--- src/rtl/mtp_pkg.sv ---
// Shared types and constants for the instruction fetch stage.
package mtp_pkg;

   localparam int DWIDTH = 32;
   localparam int AWIDTH = 16;

   // Decoder treats opcode[18:15]=4'b1111 as a no-op; driven whenever nothing valid is presented.
   localparam logic [DWIDTH-1:0] NOP_INSTR = 32'h0007_8000;

   typedef enum logic {FETCH, DROP} fetch_state_t;

   typedef struct packed {
      logic [AWIDTH-1:0] pc;
      logic [DWIDTH-1:0] instr;
   } fetch_entry_t;

endpackage

--- src/rtl/fetch_fifo.sv ---
// Prefetch FIFO of {pc, instr} entries. Flush wins over push/pop in the same cycle.
module fetch_fifo
   import mtp_pkg::*;
#(
   parameter int DEPTH = 2
) (
   input  logic                   clk,
   input  logic                   rst,
   input  logic                   push_i,
   input  fetch_entry_t           data_i,
   input  logic                   pop_i,
   input  logic                   flush_i,
   output fetch_entry_t           head_o,
   output logic [$clog2(DEPTH):0] count_o,
   output logic                   empty_o,
   output logic                   full_o
);

   localparam int PW = $clog2(DEPTH);
   localparam logic [PW:0] DEPTH_C = (PW+1)'(DEPTH);

   // Pointers carry one extra wrap bit so count is a plain subtraction.
   logic [PW:0]  wr_q, rd_q;
   fetch_entry_t mem_q [DEPTH];

   // Pointer update; flush empties the FIFO regardless of push/pop.
   always_ff @(posedge clk or posedge rst) begin
      if (rst) begin
         wr_q <= '0;
         rd_q <= '0;
      end else if (flush_i) begin
         wr_q <= '0;
         rd_q <= '0;
      end else begin
         if (push_i) wr_q <= wr_q + 1'b1;
         if (pop_i)  rd_q <= rd_q + 1'b1;
      end
   end

   // Storage needs no reset; the pointers define what is valid.
   always_ff @(posedge clk) begin
      if (push_i && !flush_i) mem_q[wr_q[PW-1:0]] <= data_i;
   end

   assign count_o = wr_q - rd_q;
   assign empty_o = (count_o == '0);
   assign full_o  = (count_o == DEPTH_C);
   assign head_o  = mem_q[rd_q[PW-1:0]];

endmodule

--- src/rtl/instr_fetch_unit.sv ---
// Instruction fetch stage: owns the PC, issues single-outstanding memory requests,
// buffers words in a prefetch FIFO and presents them to the decoder.
// Word and address widths come from mtp_pkg (DWIDTH=32, AWIDTH=16).
module instr_fetch_unit
   import mtp_pkg::*;
#(
   parameter int                DEPTH    = 2,
   parameter logic [AWIDTH-1:0] RESET_PC = '0
) (
   input  logic              clk,
   input  logic              rst,
   output logic              imem_req,
   output logic [AWIDTH-1:0] imem_addr,
   input  logic              imem_ack,
   input  logic [DWIDTH-1:0] imem_rdata,
   input  logic              redirect,
   input  logic [AWIDTH-1:0] redirect_pc,
   input  logic              dec_ready,
   output logic              instr_valid,
   output logic [DWIDTH-1:0] instr_out,
   output logic [AWIDTH-1:0] instr_pc
);

   localparam int CW = $clog2(DEPTH) + 1;
   localparam logic [CW-1:0] DEPTH_C = CW'(DEPTH);

   fetch_state_t      state_q, state_d;
   logic [AWIDTH-1:0] pc_q, pc_d;
   logic [AWIDTH-1:0] drop_addr_q, drop_addr_d;
   logic              out_q, out_d;
   logic              started_q;

   fetch_entry_t      fifo_head;
   logic [CW-1:0]     fifo_count;
   logic              fifo_empty, fifo_full;
   logic              push, pop, issue;

   // A new request may only start when a FIFO slot is free for it, counting the one in flight.
   assign issue     = (state_q == FETCH) && started_q && !out_q && (fifo_count < DEPTH_C);
   assign imem_req  = (state_q == DROP) || out_q || issue;
   assign imem_addr = (state_q == DROP) ? drop_addr_q : pc_q;

   assign pop       = instr_valid && dec_ready && !redirect;

   // Next-state: PC advance on accepted words, redirect handling and the DROP shadow request.
   always_comb begin
      state_d     = state_q;
      pc_d        = pc_q;
      drop_addr_d = drop_addr_q;
      out_d       = out_q;
      push        = 1'b0;
      case (state_q)
         FETCH: begin
            if (redirect) begin
               pc_d = redirect_pc;
               if (imem_req && !imem_ack) begin
                  // Memory still owes us a word at the old address; hold the request and bin it.
                  state_d     = DROP;
                  drop_addr_d = pc_q;
                  out_d       = 1'b1;
               end else begin
                  out_d = 1'b0;
               end
            end else if (imem_req && imem_ack) begin
               push  = !fifo_full;
               pc_d  = pc_q + 1'b1;
               out_d = 1'b0;
            end else if (imem_req) begin
               out_d = 1'b1;
            end
         end
         DROP: begin
            if (redirect) pc_d = redirect_pc;
            if (imem_ack) begin
               state_d = FETCH;
               out_d   = 1'b0;
            end
         end
         default: state_d = FETCH;
      endcase
   end

   // State, PC and outstanding-request registers.
   always_ff @(posedge clk or posedge rst) begin
      if (rst) begin
         state_q     <= FETCH;
         pc_q        <= RESET_PC;
         drop_addr_q <= RESET_PC;
         out_q       <= 1'b0;
         started_q   <= 1'b0;
      end else begin
         state_q     <= state_d;
         pc_q        <= pc_d;
         drop_addr_q <= drop_addr_d;
         out_q       <= out_d;
         started_q   <= 1'b1;
      end
   end

   fetch_fifo #(.DEPTH(DEPTH)) u_fifo (
      .clk     (clk),
      .rst     (rst),
      .push_i  (push),
      .data_i  ('{pc: pc_q, instr: imem_rdata}),
      .pop_i   (pop),
      .flush_i (redirect),
      .head_o  (fifo_head),
      .count_o (fifo_count),
      .empty_o (fifo_empty),
      .full_o  (fifo_full)
   );

   assign instr_valid = !fifo_empty;
   assign instr_out   = instr_valid ? fifo_head.instr : NOP_INSTR;
   assign instr_pc    = instr_valid ? fifo_head.pc    : '0;

endmodule

--- config.mk ---
export PLATFORM = asap7
export DESIGN_NAME = instr_fetch_unit
export DESIGN_NICKNAME = d
export VERILOG_FILES = /design/src/rtl/mtp_pkg.sv /design/src/rtl/fetch_fifo.sv /design/src/rtl/instr_fetch_unit.sv
export SDC_FILE = /design/constraint.sdc
export NUM_CORES = 1
export LEC_CHECK = 0
export BUFFER_PORTS_ARGS = -buffer_cell BUFx2_ASAP7_75t_R
export CAP_MARGIN = 15
export CELL_PAD_IN_SITES_DETAIL_PLACEMENT = 1
export CELL_PAD_IN_SITES_GLOBAL_PLACEMENT = 1
export CORE_AREA = 1 1 20.1 14.6
export CORNER = TC
export DETAILED_ROUTE_END_ITERATION = 8
export DIE_AREA = 0 0 21.1 15.6
export PLACE_DENSITY_LB_ADDON = 0.1
export SYNTH_ARGS = -nofsm -noshare
export SYNTH_HDL_FRONTEND = slang
export SYNTH_SLANG_ARGS = --single-unit
--- constraint.sdc ---
# times in ps, capacitances in fF
create_clock -name clk -period 911 [get_ports clk]
set_input_delay 91.1 -clock clk [delete_from_list [all_inputs] [get_ports clk]]
set_output_delay 91.1 -clock clk [all_outputs]
set_load 0.5 [all_outputs]
# ---- Word level (Yosys, flattened, before mapping)
# Memory sizes are Yosys's and may differ from the RTL's.
# Index checks and enable logic that the tools add are counted.
dict set report totals {
  ff_bits 39
  ramBits 96
  output_inout_bits 66
  mem_bits_ro 0
  n_memories 1
  latch_bits 0
  word_cells 65
}
# name words word_bits rd rd_clocked_by_memory_dff write_ports line
set mem_list {}
lappend mem_list {u_fifo.mem_q 2 48 1 0 1 fetch_fifo.sv:24} ;# fetch_entry_t mem_q [DEPTH];
dict set report op_classes {
  bitwise 1
  order_cmp 1
  n_mux 25
  n_addsub 4
  n_shift 0
  n_reduce_logical 21
  eq_ne 5
  multipliers 0
  n_div 0
}
# cell count
set ops {}
lappend ops {{$mux 16} 5}
lappend ops {{$mux 32} 1}
lappend ops {{$pmux 16 s2} 1}
lappend ops {{$add 16x1->16 const B} 1}
lappend ops {{$mux 1} 12}
lappend ops {{$logic_and 1x1->1} 8}
lappend ops {{$mux 2} 4}
lappend ops {{$logic_not 1->1} 5}
lappend ops {{$add 2x1->2 const B} 2}
lappend ops {{$ne 2x2->1 const B} 2}
lappend ops {{$ne 4x3->1 const B} 1}
lappend ops {{$pmux 1 s2} 2}
lappend ops {{$reduce_and 2->1} 2}
lappend ops {{$reduce_bool 2->1} 2}
lappend ops {{$ne 3x2->1 const B} 1}
lappend ops {{$reduce_and 3->1} 1}
lappend ops {{$eq 2x2->1 const B} 1}
lappend ops {{$logic_not 2->1} 1}
lappend ops {{$logic_or 1x1->1} 2}
lappend ops {{$lt 2x2->1 const B} 1}
lappend ops {{$sub 2x2->2} 1}
lappend ops {{$not 1->1} 1}

# ---- Logic depth before layout (Yosys ltp)
# Gate-level depths: netlist of the first run.
dict set report depth {
  ltp_word 12
  depth_mapped 9
  depth_no_buf 5
}

# ---- Modules after synthesis
# A second synthesis of the first run with hierarchy kept.
dict set report unflattened {
  hier_cells 831
  hier_area_um2 104.539
}
# mod cells_per_inst area_each_um2 n_inst
set modules_own_cells {}
lappend modules_own_cells {fetch_fifo 561 68.307 1}
lappend modules_own_cells {instr_fetch_unit 270 36.231 1}

# ---- Least setup slack after synthesis of the first run
# Ideal clock, no wire load.
dict set report synth_path {
  path_kind {reg2out}
  from {register u_fifo.wr_q[1]}
  to {output port imem_req}
  path_stages_with_launch 6
  t_arrival_ps 240.3
  setup_slack_ps 579.6
  required_ps 819.9
  n_path_buf 2
  cell_sequence {DFFASRHQNx1 > XNOR2x1 > OA211x2 > OR4x1 > BUFx6f > BUFx3}
}
dict set report synth_between {
  elab_chain_cells 4
}
# item line
set synth_rtl {}
lappend synth_rtl {{start, declared} fetch_fifo.sv:23} ;# logic [PW:0] wr_q, rd_q;
lappend synth_rtl {{start signal, assigned} fetch_fifo.sv:35} ;# if (push_i) wr_q <= wr_q + 1'b1;
lappend synth_rtl {{$sub 2x2->2} fetch_fifo.sv:45} ;# assign count_o = wr_q - rd_q;
lappend synth_rtl {{$lt 2x2->1} instr_fetch_unit.sv:39} ;# assign issue = (state_q == FETCH) && started_q && !out_q && (fifo_count < DEPTH_C);
lappend synth_rtl {{$logic_and 1x1->1} instr_fetch_unit.sv:39}
lappend synth_rtl {{$logic_or 1x1->1} instr_fetch_unit.sv:40} ;# assign imem_req = (state_q == DROP) || out_q || issue;
lappend synth_rtl {{end, declared} instr_fetch_unit.sv:12} ;# output logic imem_req,
# Every way passes these cells.

# ---- Final worst setup path of the first run
dict set report layout_path {
  from {register u_fifo.rd_q[0]}
  to {memory u_fifo.mem_q[0][26] (netlist bit)}
}
dict set report layout_between {
  elab_chain_cells 11
  elab_cells_between_ends 13
  classes_between {add/sub (1); order compare (1); eq/ne (1); mux (5); reduce/logical (5)}
}
# item line
set layout_rtl {}
lappend layout_rtl {{start, declared} fetch_fifo.sv:23}
lappend layout_rtl {{start signal, assigned} fetch_fifo.sv:36} ;# if (pop_i) rd_q <= rd_q + 1'b1;
lappend layout_rtl {{$sub 2x2->2 *} fetch_fifo.sv:45}
lappend layout_rtl {{$lt 2x2->1} instr_fetch_unit.sv:39}
lappend layout_rtl {{$logic_and 1x1->1} instr_fetch_unit.sv:39}
lappend layout_rtl {{$logic_or 1x1->1} instr_fetch_unit.sv:40}
lappend layout_rtl {{$logic_and 1x1->1} instr_fetch_unit.sv:64} ;# end else if (imem_req && imem_ack) begin
lappend layout_rtl {{$mux 1 *} instr_fetch_unit.sv:64}
lappend layout_rtl {{$mux 1 *} instr_fetch_unit.sv:54} ;# if (redirect) begin
lappend layout_rtl {{$mux 1 *} instr_fetch_unit.sv:52} ;# case (state_q)
lappend layout_rtl {{$logic_and 1x1->1 *} fetch_fifo.sv:42} ;# if (push_i && !flush_i) mem_q[wr_q[PW-1:0]] <= data_i;
lappend layout_rtl {{$mux 1 *} fetch_fifo.sv:42}
lappend layout_rtl {{$mux 1 (implied by the code) *} fetch_fifo.sv:42}
lappend layout_rtl {{end, declared} fetch_fifo.sv:24}
# Every way passes the cells marked *; elsewhere a longest branch is shown, timed or not.

==> results of run 1 <==
## report_power, final
| group | leakage, nW | switching [mW] | internal, mW | total (mW) |
|---|---|---|---|---|
| combinational | 55.3 | 0.117 | 0.128 | 0.245 |
| sequential | 28.7 | 0.0522 | 0.293 | 0.346 |
| clock | 7.67 | 0.0716 | 0.112 | 0.184 |
## through the flow
| stage | utilization, % | total power [mW] | hold WS (ps) |
|---|---|---|---|
| after CTS | 44.2 | 0.779 | 22.8 |
| after floorplan | - | 0.545 | 51.5 |
| after global routing | 44.2 | 0.802 | 21.1 |
| after global placement | 42.2 | 0.592 | 52.7 |
| final | 44.2 | 0.775 | 24.9 |
| after detailed placement | 42.2 | 0.597 | 53.4 |
## logic make-up (layout without fill, tap and decap cells)
group                     after synthesis  count (layout)
AOI/OAI and AO/OA                     261             261
and+or+nand+nor                       212             212
buffers and inverters                 180             270
DFF                                   135             135
xor gates and xnor gates                4               4
other                                   1              40
## sequential cells by signal, summed over array words and instances, names as in the netlist
register,cells
u_fifo.mem_q,96
drop_addr_q,16
pc_q,16
u_fifo.rd_q,2
u_fifo.wr_q,2
out_q,1
started_q,1
state_q,1
## worst max path at each step
stage	from	to	slack, ps	cells after the start
4_1_cts	u_fifo.rd_q[0]	u_fifo.mem_q[0][28]	304	6
2_1_floorplan	u_fifo.wr_q[1]	imem_req	580	5
3_3_place_gp	u_fifo.rd_q[0]	u_fifo.mem_q[0][28]	309	6
6_report	u_fifo.rd_q[0]	u_fifo.mem_q[0][26]	309	6
5_1_grt	u_fifo.rd_q[0]	u_fifo.mem_q[0][26]	280	6
3_5_place_dp	u_fifo.rd_q[0]	u_fifo.mem_q[0][28]	303	6
## layer usage
metal | share of wire (%) | vias up | GRT usage, %
M4 | 8.8 | 90 | 2.95
M3 | 44 | 458 | 17.3
M1 | - | 2868 | -
M6 | 0.12 | 0 | 0.131
M5 | 2.9 | 2 | 2.39
M2 | 44 | 4281 | 23.7
M7 | 0 | - | 0
## area by class of cell
cell class / instances / share of cell area [%]
Timing Repair Buffer: 127 / 8.25
Sequential cell: 135 / 37.6
Inverter: 111 / 4.28
Multi-Input combinational cell: 477 / 41.1
Clock buffer: 27 / 4.38
Clock inverter: 5 / 0.320
Tie cell: 40 / 1.54
Tap cell: 100 / 2.56
## placed cells by master (no fill, tap or decap), types with 2 or more instances in the layout
cell,n
DFFASRHQNx1,39
NOR2x1,6
INVx3,5
OAI22x1,3
AND2x2,14
OA211x2,46
OA21x2,41
AO22x1,10
OR3x1,7
XNOR2x1,2
OR3x2,2
AOI21x1,42
BUFx4f,3
AO21x1,109
OR4x1,5
NAND2x1,67
BUFx3,9
AND3x1,101
INVx1,110
OAI21x1,3
AND4x1,3
BUFx10,19
AO32x1,3
OR5x1,3
BUFx2,121
DFFHQNx1,96
TIEHIx1,40
## worst reg2reg max path, stage delays in order (launching register included)
cell and delay (ps):
DFFASRHQNx1 65, BUFx3 61, OA211x2 68, OR3x2 123, NAND2x1 155, BUFx3 76, AO21x1 39
==> results.md, run 1 <==
- Worst EP arrival: 671 ps
- Pre-CTS setup slack: 303 ps
- R2R Path End: u_fifo.mem_q[0][26]
- Mapped Avg Cell Area: 0.126 um2
- Register-to-register path setup slack: 309 ps
- CTS buffer count: 17
- Antenna Nets Post-Route: 0
- PnR worst setup slack: 309 ps
- Register bit total from synthesis: 135
- Share of cells above drive strength 1: 29.3%
- Final hold vios: 0
- M4 wire length: 226 um
- Vias per cell: 7.53
- Largest area contributor in the netlist: DFFHQNx1
- Root Driver: BUFx4
- Number of max-cap violations: 0
- Worst-margin pin slew: 255 ps
- Mapped Cells: 793
- Period utilization: 66.1%
- Crit path max fanout: 66
- Top delay family on crit path: simple AND/OR/NAND/NOR gates
- VDD IR max: 1.69 mV
- Port bufs: 118
- GPL Wtd Cong: 0.547
- Type of origin of the critical path: register
- Hold Crit Start: redirect
- Placed cell count: 990
- # fillers: 1655
- Leakage: 91.6 nW
- Worst reg2reg startpoint: u_fifo.rd_q[0]
- Drt first-iter violations: 151
- Total grt overflow: 0
- Crit-path most repeated cell: BUFx3
- Later-pin clock latency in the skew report: 85 ps
- Max transition margin: 20.4%
- Post-Syn Area: 100 um2
- Std cell rows: 50
- P per Cell Area: 6810 nW/um2
- Buf+Inv Stages, Crit Path: 2
- Slew Viols, Final: 0
- IO Pins: 119
- Via count: 7699
- Unrepaired setup endpoints after global routing: false
- Clock slew at reported path FFs: 15 ps
- Setup CP Type: reg2reg
- Master of the slowest instance on the critical path: NAND2x1
- DRC: 0
- Full die area: 329 um2
- Worst path cell trace: BUFx3, OA211x2, OR3x2, NAND2x1, BUFx3, AO21x1
- Clock Skew: 5.22 ps
- Synth top cells by count: 111 x INVx1, 109 x AO21x1, 101 x AND3x1, 96 x DFFHQNx1, 67 x NAND2x1
- Post-synth top area share: 28.0%
- ANT cells: 0
- Post-synthesis simple-gate area fraction: 18.9%
- Xor-xnor portion of the synthesized cell area: 0.670%
- Clock Sinks: 135
- DRT M2 WL: 1120 um
- Yosys warns: 1
- Slowest stage delay, CP: 150 ps
- Final cell count without fillers: 1022
- First-pass detailed-route iteration total: 4
- Synth top area cells: DFFHQNx1 28%, DFFASRHQNx1 15%, AO21x1 9.5%, AND3x1 8.8%, NAND2x1 5.9%
- Area occupied by multi-input gates: 46.8 um2
- CTS hold repair buffers: 0
- Finished Cell Area: 114 um2
- Max clock buf depth: 2
- Setup crit end kind: register
- R2R cell count: 6
- Compound-Gate Fraction of Synth Area: 27.1%
- Sequential area share after synthesis: 42.7%
- Most used standard cell by instance count after synthesis: INVx1
- Nets: 962
- Routed length per placed instance: 2.50 um
- Adder-Cell Fraction of Synth Area: 0%
- CTS tree: built
- Total track usage: 9.47%
- Cts repair resizes: 0
- Setup-failing EPs final: 0
- Top FF cell, synth: DFFHQNx1
- Worst hold path type: in2reg
- First-pass GRT wire length: 3940 um
- Area post-placement: 108 um2
- Fmax: 1.66 GHz
- # Post-CTS Setup Buffers: 0
- Vias in the first global route: 7392
- Core area: 257 um2
- Die X: 21.1 um
- Worst Path Required: 981 ps
- Hold path depth: 2
- Synth async-reset ratio: 28.9%
- Status: completed
- Largest net degree at the start of global routing: 67
- H-tree depth: 4
- Hold worst-path end: u_fifo.rd_q[0]
- Setup tns final: 0 ps
- Layout area overhead: 13.7%
- Reg area: 42.8 um2
- WL M3: 1130 um
- Largest family of logic cells by synthesized area: compound AO/OA/AOI/OAI gates
- Final min period: 602 ps
- Total Wirelength: 2550 um
- Post-synthesis cell type count: 36
- Die Ht: 15.6 um
- DP HPWL: 1680 um
- Initial Util: 38.9%
Power figures use the tool's default switching activity.
==> run 2, diff against run 1 <==
- clock period: 911 -> 620 ps (I/O delays scaled with it)
==> run 2 against run 1 <==
Wire length rose by 0.47%; combinational power rose by 47%; clock power rose by 63%; count of clock-buffer cells in the layout rose by 3; register-to-register slack got worse by 140 ps; via count fell by 0.53%; worst setup slack got worse by 190 ps; hold slack got worse by 14 ps; sequential power rose by 47%; non-clock buffer count rose by 6; flip-flop and latch count did not move; critical path type is now reg2out; critical endpoint is now imem_req.
==> results.md, run 2 (synthesis results as in run 1) <==
- Crit path max fanout: 52
- CP Launch Point: state_q
- Initial Util: 38.9%
- Part of the power in the clock network: 25.6%
- Largest net degree at the start of global routing: 53
- CTS buffer count: 17
- R2R Path End: u_fifo.mem_q[1][45]
- GPL Wtd Cong: 0.536
- Setup tns final: 0 ps
- # Post-CTS Setup Buffers: 0
- Slowest stage delay, CP: 103 ps
- Later-pin clock latency in the skew report: 85 ps
- Period utilization: 80.5%
- Status: completed
- Port bufs: 118
- DP HPWL: 1690 um
- Full die area: 329 um2
- Top delay family on crit path: buffers and inverters
- Setup CP Type: reg2out
- Type of origin of the critical path: register
- Worst Path Required: 558 ps
- Total grt overflow: 0
- Cts repair resizes: 0
- Worst hold path type: in2reg
- Share of cells above drive strength 1: 29.7%
- Vias in the first global route: 7492
- Vias per cell: 7.45
- Hold path depth: 3
- Number of max-cap violations: 0
- Setup-failing EPs final: 0
- Core area: 257 um2
- Layout area overhead: 14.8%
- Drt first-iter violations: 153
- Max reg flops: 96
- Net Sw Frac: 30.4%
- Most frequent cells in the layout: 127 x BUFx2, 110 x INVx1, 109 x AO21x1
- Std cell rows: 50
- H-tree depth: 4
- P per Cell Area: 10200 nW/um2
- Finished Cell Area: 115 um2
- WL M3: 1160 um
- Root Driver: BUFx4
- Sw power: 355 uW
- Power share of the sequential group: 43.6%
- Hold Crit Start: dec_ready
- DRC: 0
- Final min period: 499 ps
- Area post-placement: 109 um2
- Max transition margin: 20.9%
- Worst path cell trace: INVx1, OR4x1, BUFx3, BUFx2
- Via count: 7658
- Most common cell after layout, fill and taps aside: BUFx2
- R2R cell count: 5
- Final hold vios: 0
- ANT cells: 0
- Nets: 968
- Worst EP arrival: 437 ps
- Fmax: 2.00 GHz
- Total Wirelength: 2570 um
- Combinational Power Share: 30.8%
- Clock Sinks: 135
- First-pass GRT wire length: 3960 um
- Slew Viols, Final: 0
- Worst reg2reg startpoint: state_q
- First-pass detailed-route iteration total: 5
- Clock Skew: 5.51 ps
- Total track usage: 9.52%
- DRT M2 WL: 1150 um
- Die Ht: 15.6 um
- IO Pins: 119
- Worst-margin pin slew: 253 ps
- VDD IR max: 2.16 mV
- Leakage: 93.2 nW
- Unrepaired setup endpoints after global routing: false
- # fillers: 1733
- Setup crit end kind: primary output
- Internal Power: 813 uW
- Routed length per placed instance: 2.50 um
- Buf+Inv Stages, Crit Path: 3
- Master of the slowest instance on the critical path: DFFASRHQNx1
- Max clock buf depth: 2
- Clock slew at reported path FFs: 15 ps
- Hold worst-path end: u_fifo.rd_q[0]
- Register-to-register path setup slack: 170 ps
- M4 wire length: 193 um
- Antenna Nets Post-Route: 0
- CTS tree: built
- Die X: 21.1 um
## run 2: cell types whose count changed in the layout (fill, tap and decap cells not counted)
cell    delta
BUFx2      +6
BUFx3      +1
INVx3      -3
BUFx24     +2
BUFx4f     +1
BUFx10     -1
## run 2: worst max path at each step
| stage | endpoint | slack (ps) | cells after the start |
|---|---|---|---|
| floorplan | u_fifo.mem_q[1][43] | 307 | 8 |
| CTS | imem_req | 122 | 4 |
| detailed placement | u_fifo.mem_q[1][34] | 184 | 6 |
| finish | imem_req | 121 | 4 |
| global route | imem_req | 102 | 4 |
| global placement | u_fifo.mem_q[1][43] | 190 | 6 |
## run 2: tightest hold or removal path, delay by kind of cell
kind	cells	cell delay (ps)
AOI/OAI and AO/OA	1	13
buffers and inverters	1	18
and+or+nand+nor	1	15
## run 2: repair_timing
action | 4_1_cts | 5_1_grt
endpoints found under the setup margin | 0 | 0
hold endpoints to repair | 5 | 0
hold buffers | 5 | 0
## run 2: power groups by stage
stage	Sequential [mW]	Combinational [mW]	Clock, mW
2_1_floorplan	0.495	0.306	0
3_3_place_gp	0.516	0.355	0
3_5_place_dp	0.517	0.360	0
4_1_cts	0.509	0.363	0.302
5_1_grt	0.515	0.383	0.310
6_report	0.509	0.360	0.299
## run 2: cell type report
cell class,instances,area [um2],share of cell area (%)
inverter,111,4.87,4.24
tap,100,2.92,2.54
clock buffer,30,5.85,5.09
tie,40,1.75,1.52
sequential,135,42.8,37.2
clock inverter,2,0.146,0.127
timing repair buffer,133,9.84,8.56
multi-input combinational,477,46.8,40.7
## run 2: per-stage QoR
step                hold WS, ps  setup slack [ps]  power (mW)  utilization, %  std cells
finish                     10.5               121        1.17            44.7       1028
global route               4.88               102        1.21            44.7       1028
CTS                        7.53               122        1.17            44.7       1028
detailed placement         53.3               184       0.878            42.2        991
global placement           52.8               190       0.870            42.2        991
floorplan                  51.5               307       0.801               -        832
## run 2: per-layer routing
layer / GRT usage [%] / vias to the layer above / share of wire (%)
M2: 23.7 / 4320 / 45
M7: 0 / - / 0
M5: 2.00 / 0 / 2.5
M1: - / 2880 / -
M3: 17.6 / 382 / 45
M4: 3.19 / 76 / 7.5
M6: 0 / 0 / 0
==> run 3, diff against run 2 <==
- ABC_AREA: unset -> 1
- CORE_AREA: 1 1 20.1 14.6 -> 1 1 21 15.2
- DIE_AREA: 0 0 21.1 15.6 -> 0 0 22 16.2
- clock period: 620 -> 480 ps (I/O delays scaled with it)
==> run 3 against run 2 <==
Register-to-register slack worse by 92 ps; sequential power increased by 41%; count of clock-buffer cells in the layout down 1; highest routed layer unchanged; largest power group is now combinational logic; core utilization up 0.90 points; synthesized cell count grew 11%.
==> results.md, run 3 <==
- Status: completed
- Post-synth top area share: 25.4%
- Finished Cell Area: 127 um2
- CTS hold repair buffers: 38
- Unrepaired setup endpoints after global routing: false
- CTS tree: built
- Max clock buf depth: 2
- Root Driver: BUFx4
- VDD IR max: 5.20 mV
- Clock Skew: 7.11 ps
- Worst hold path type: in2async
- Most used standard cell by instance count after synthesis: OAI21x1
- R2R cell count: 8
- Slowest stage delay, CP: 75 ps
- Full die area: 356 um2
- First-pass GRT wire length: 3860 um
- Routed length per placed instance: 2.09 um
- Final hold vios: 0
- Setup-failing EPs final: 0
- Pre-CTS setup slack: 84.6 ps
- Synth async-reset ratio: 28.9%
- Number of max-cap violations: 0
- IO Pins: 119
- Post-synthesis cell type count: 29
- PnR worst setup slack: 52.6 ps
- Final min period: 427 ps
- Most frequent cells in the layout: 203 x OAI21x1, 167 x BUFx2, 123 x INVx1
- H-tree depth: 4
- Slew Viols, Final: 0
- Buf+Inv Stages, Crit Path: 2
- CP Launch Point: u_fifo.rd_q[0]
- Worst path cell trace: BUFx6f, NOR2x1, AO21x1, AND2x2, BUFx2
- Vias per cell: 6.65
- Worst Path Required: 432 ps
- CTS buffer count: 17
- P per Cell Area: 15300 nW/um2
- Synth top area cells: DFFHQNx1 25%, OAI21x1 21%, DFFASRHQNx1 13%, AO21x1 9.6%, NOR2x1 6.4%
- Period utilization: 89.0%
- Vias in the first global route: 7524
- Leakage: 97.2 nW
- Mapped Cells: 877
- Core area: 280 um2
- Via count: 7693
- Type of origin of the critical path: register
- GPL Wtd Cong: 0.538
- Most common cell after layout, fill and taps aside: OAI21x1
- Worst EP arrival: 379 ps
- Total Wirelength: 2420 um
- Synth top cells by count: 203 x OAI21x1, 122 x INVx1, 121 x AO21x1, 96 x DFFHQNx1, 80 x NOR2x1
- Port bufs: 118
- Share of cells above drive strength 1: 27.6%
- Total grt overflow: 0
- Largest net degree at the start of global routing: 98
- Setup crit end kind: primary output
- Overall power: 1.95 mW
- Mapped Avg Cell Area: 0.126 um2
- Yosys warns: 1
- # Post-CTS Setup Buffers: 0
- Die X: 22 um
- Top delay family on crit path: buffers and inverters
- Clock slew at reported path FFs: 14 ps
- Die Ht: 16.2 um
- Setup CP Type: reg2out
- Cts repair resizes: 0
- Area post-placement: 119 um2
- Clock Sinks: 135
- Fmax: 2.34 GHz
- Master of the slowest instance on the critical path: DFFASRHQNx1
- Critical Path Stages: 5
- DP HPWL: 1640 um
- Total track usage: 8.51%
- Worst reg2reg startpoint: state_q
- Drt first-iter violations: 152
- Max reg flops: 96
- Sequential area share after synthesis: 38.8%
- First-pass detailed-route iteration total: 3
- Nets: 1094
- Antenna Nets Post-Route: 0
- Layout area overhead: 15.7%
- Top FF cell, synth: DFFHQNx1
- Largest area contributor in the netlist: DFFHQNx1
- Initial Util: 39.4%
- Post-Syn Area: 110 um2
- Worst-margin pin slew: 221 ps
- Crit path max fanout: 97
- Final core occ: 45.6%
- Setup tns final: 0 ps
- Max transition margin: 31.0%
- Std cell rows: 52
- DRC: 0
- Later-pin clock latency in the skew report: 85 ps
- Register bit total from synthesis: 135
- ANT cells: 0
## run 3: area by class of cell
| type | instances | area (um2) |
|---|---|---|
| clock buffer | 29 | 4.99 |
| fill | 1894 | 152 |
| inverter | 126 | 5.60 |
| tie | 40 | 1.75 |
| multi-input combinational | 539 | 55.7 |
| clock inverter | 1 | 0.0437 |
| sequential | 135 | 42.8 |
| tap | 104 | 3.03 |
| timing repair buffer | 182 | 13.6 |
## run 3: stage by stage
stage / std cells / hold slack, ps
2_1_floorplan: 916 / 44.8
6_report: 1156 / 2.30
3_3_place_gp: 1080 / 56.2
3_5_place_dp: 1080 / 56.9
4_1_cts: 1148 / 0.543
5_1_grt: 1156 / 0.0197
## run 3: worst register-to-register path: cells and delay by family (launching register included)
kind            cells  stage delay, ps
simple gates        3             105
buf+inv             3             151
compound gates      2              69
flops               1              71
## run 3: logic make-up (layout without fill, tap and decap cells)
| kind of cell | after synthesis | after routing | synth area share, % |
|---|---|---|---|
| AO/OA/AOI/OAI | 346 | 346 | 33.5 |
| XOR/XNOR | 10 | 10 | 1.46 |
| buffers and inverters | 202 | 338 | 10.6 |
| flip-flops | 135 | 135 | 38.8 |
| other | 1 | 40 | 0.0397 |
| AND/OR/NAND/NOR | 183 | 183 | 15.6 |
## run 3: report_power, final
group          total [mW]  switching, mW  internal (mW)  leakage (nW)
sequential          0.718          0.118          0.600          28.6
clock               0.331          0.126          0.205          7.17
combinational       0.897          0.490          0.407          61.4
total                1.95          0.733           1.21          97.2
## run 3: path summary, 6_finish.rpt
kind / endpoint / slack [ps]
worst max-delay path: instr_out[12] / 53
worst max register to register: u_fifo.wr_q[0] / 77
worst min register to register: out_q / 56
worst min-delay path: drop_addr_q[11] / 2
min in group clk: u_fifo.mem_q[0][19] / 5
max in group asynchronous: drop_addr_q[4] / 432
## run 3: routing by layer
layer	GRT usage [%]	routed length, um	vias up
M6	0	0	0
M3	15.9	1100	250
M2	21.0	1110	4253
M1	-	-	3099
M4	2.41	125	91
M5	2.28	74	0
M7	0	0	-
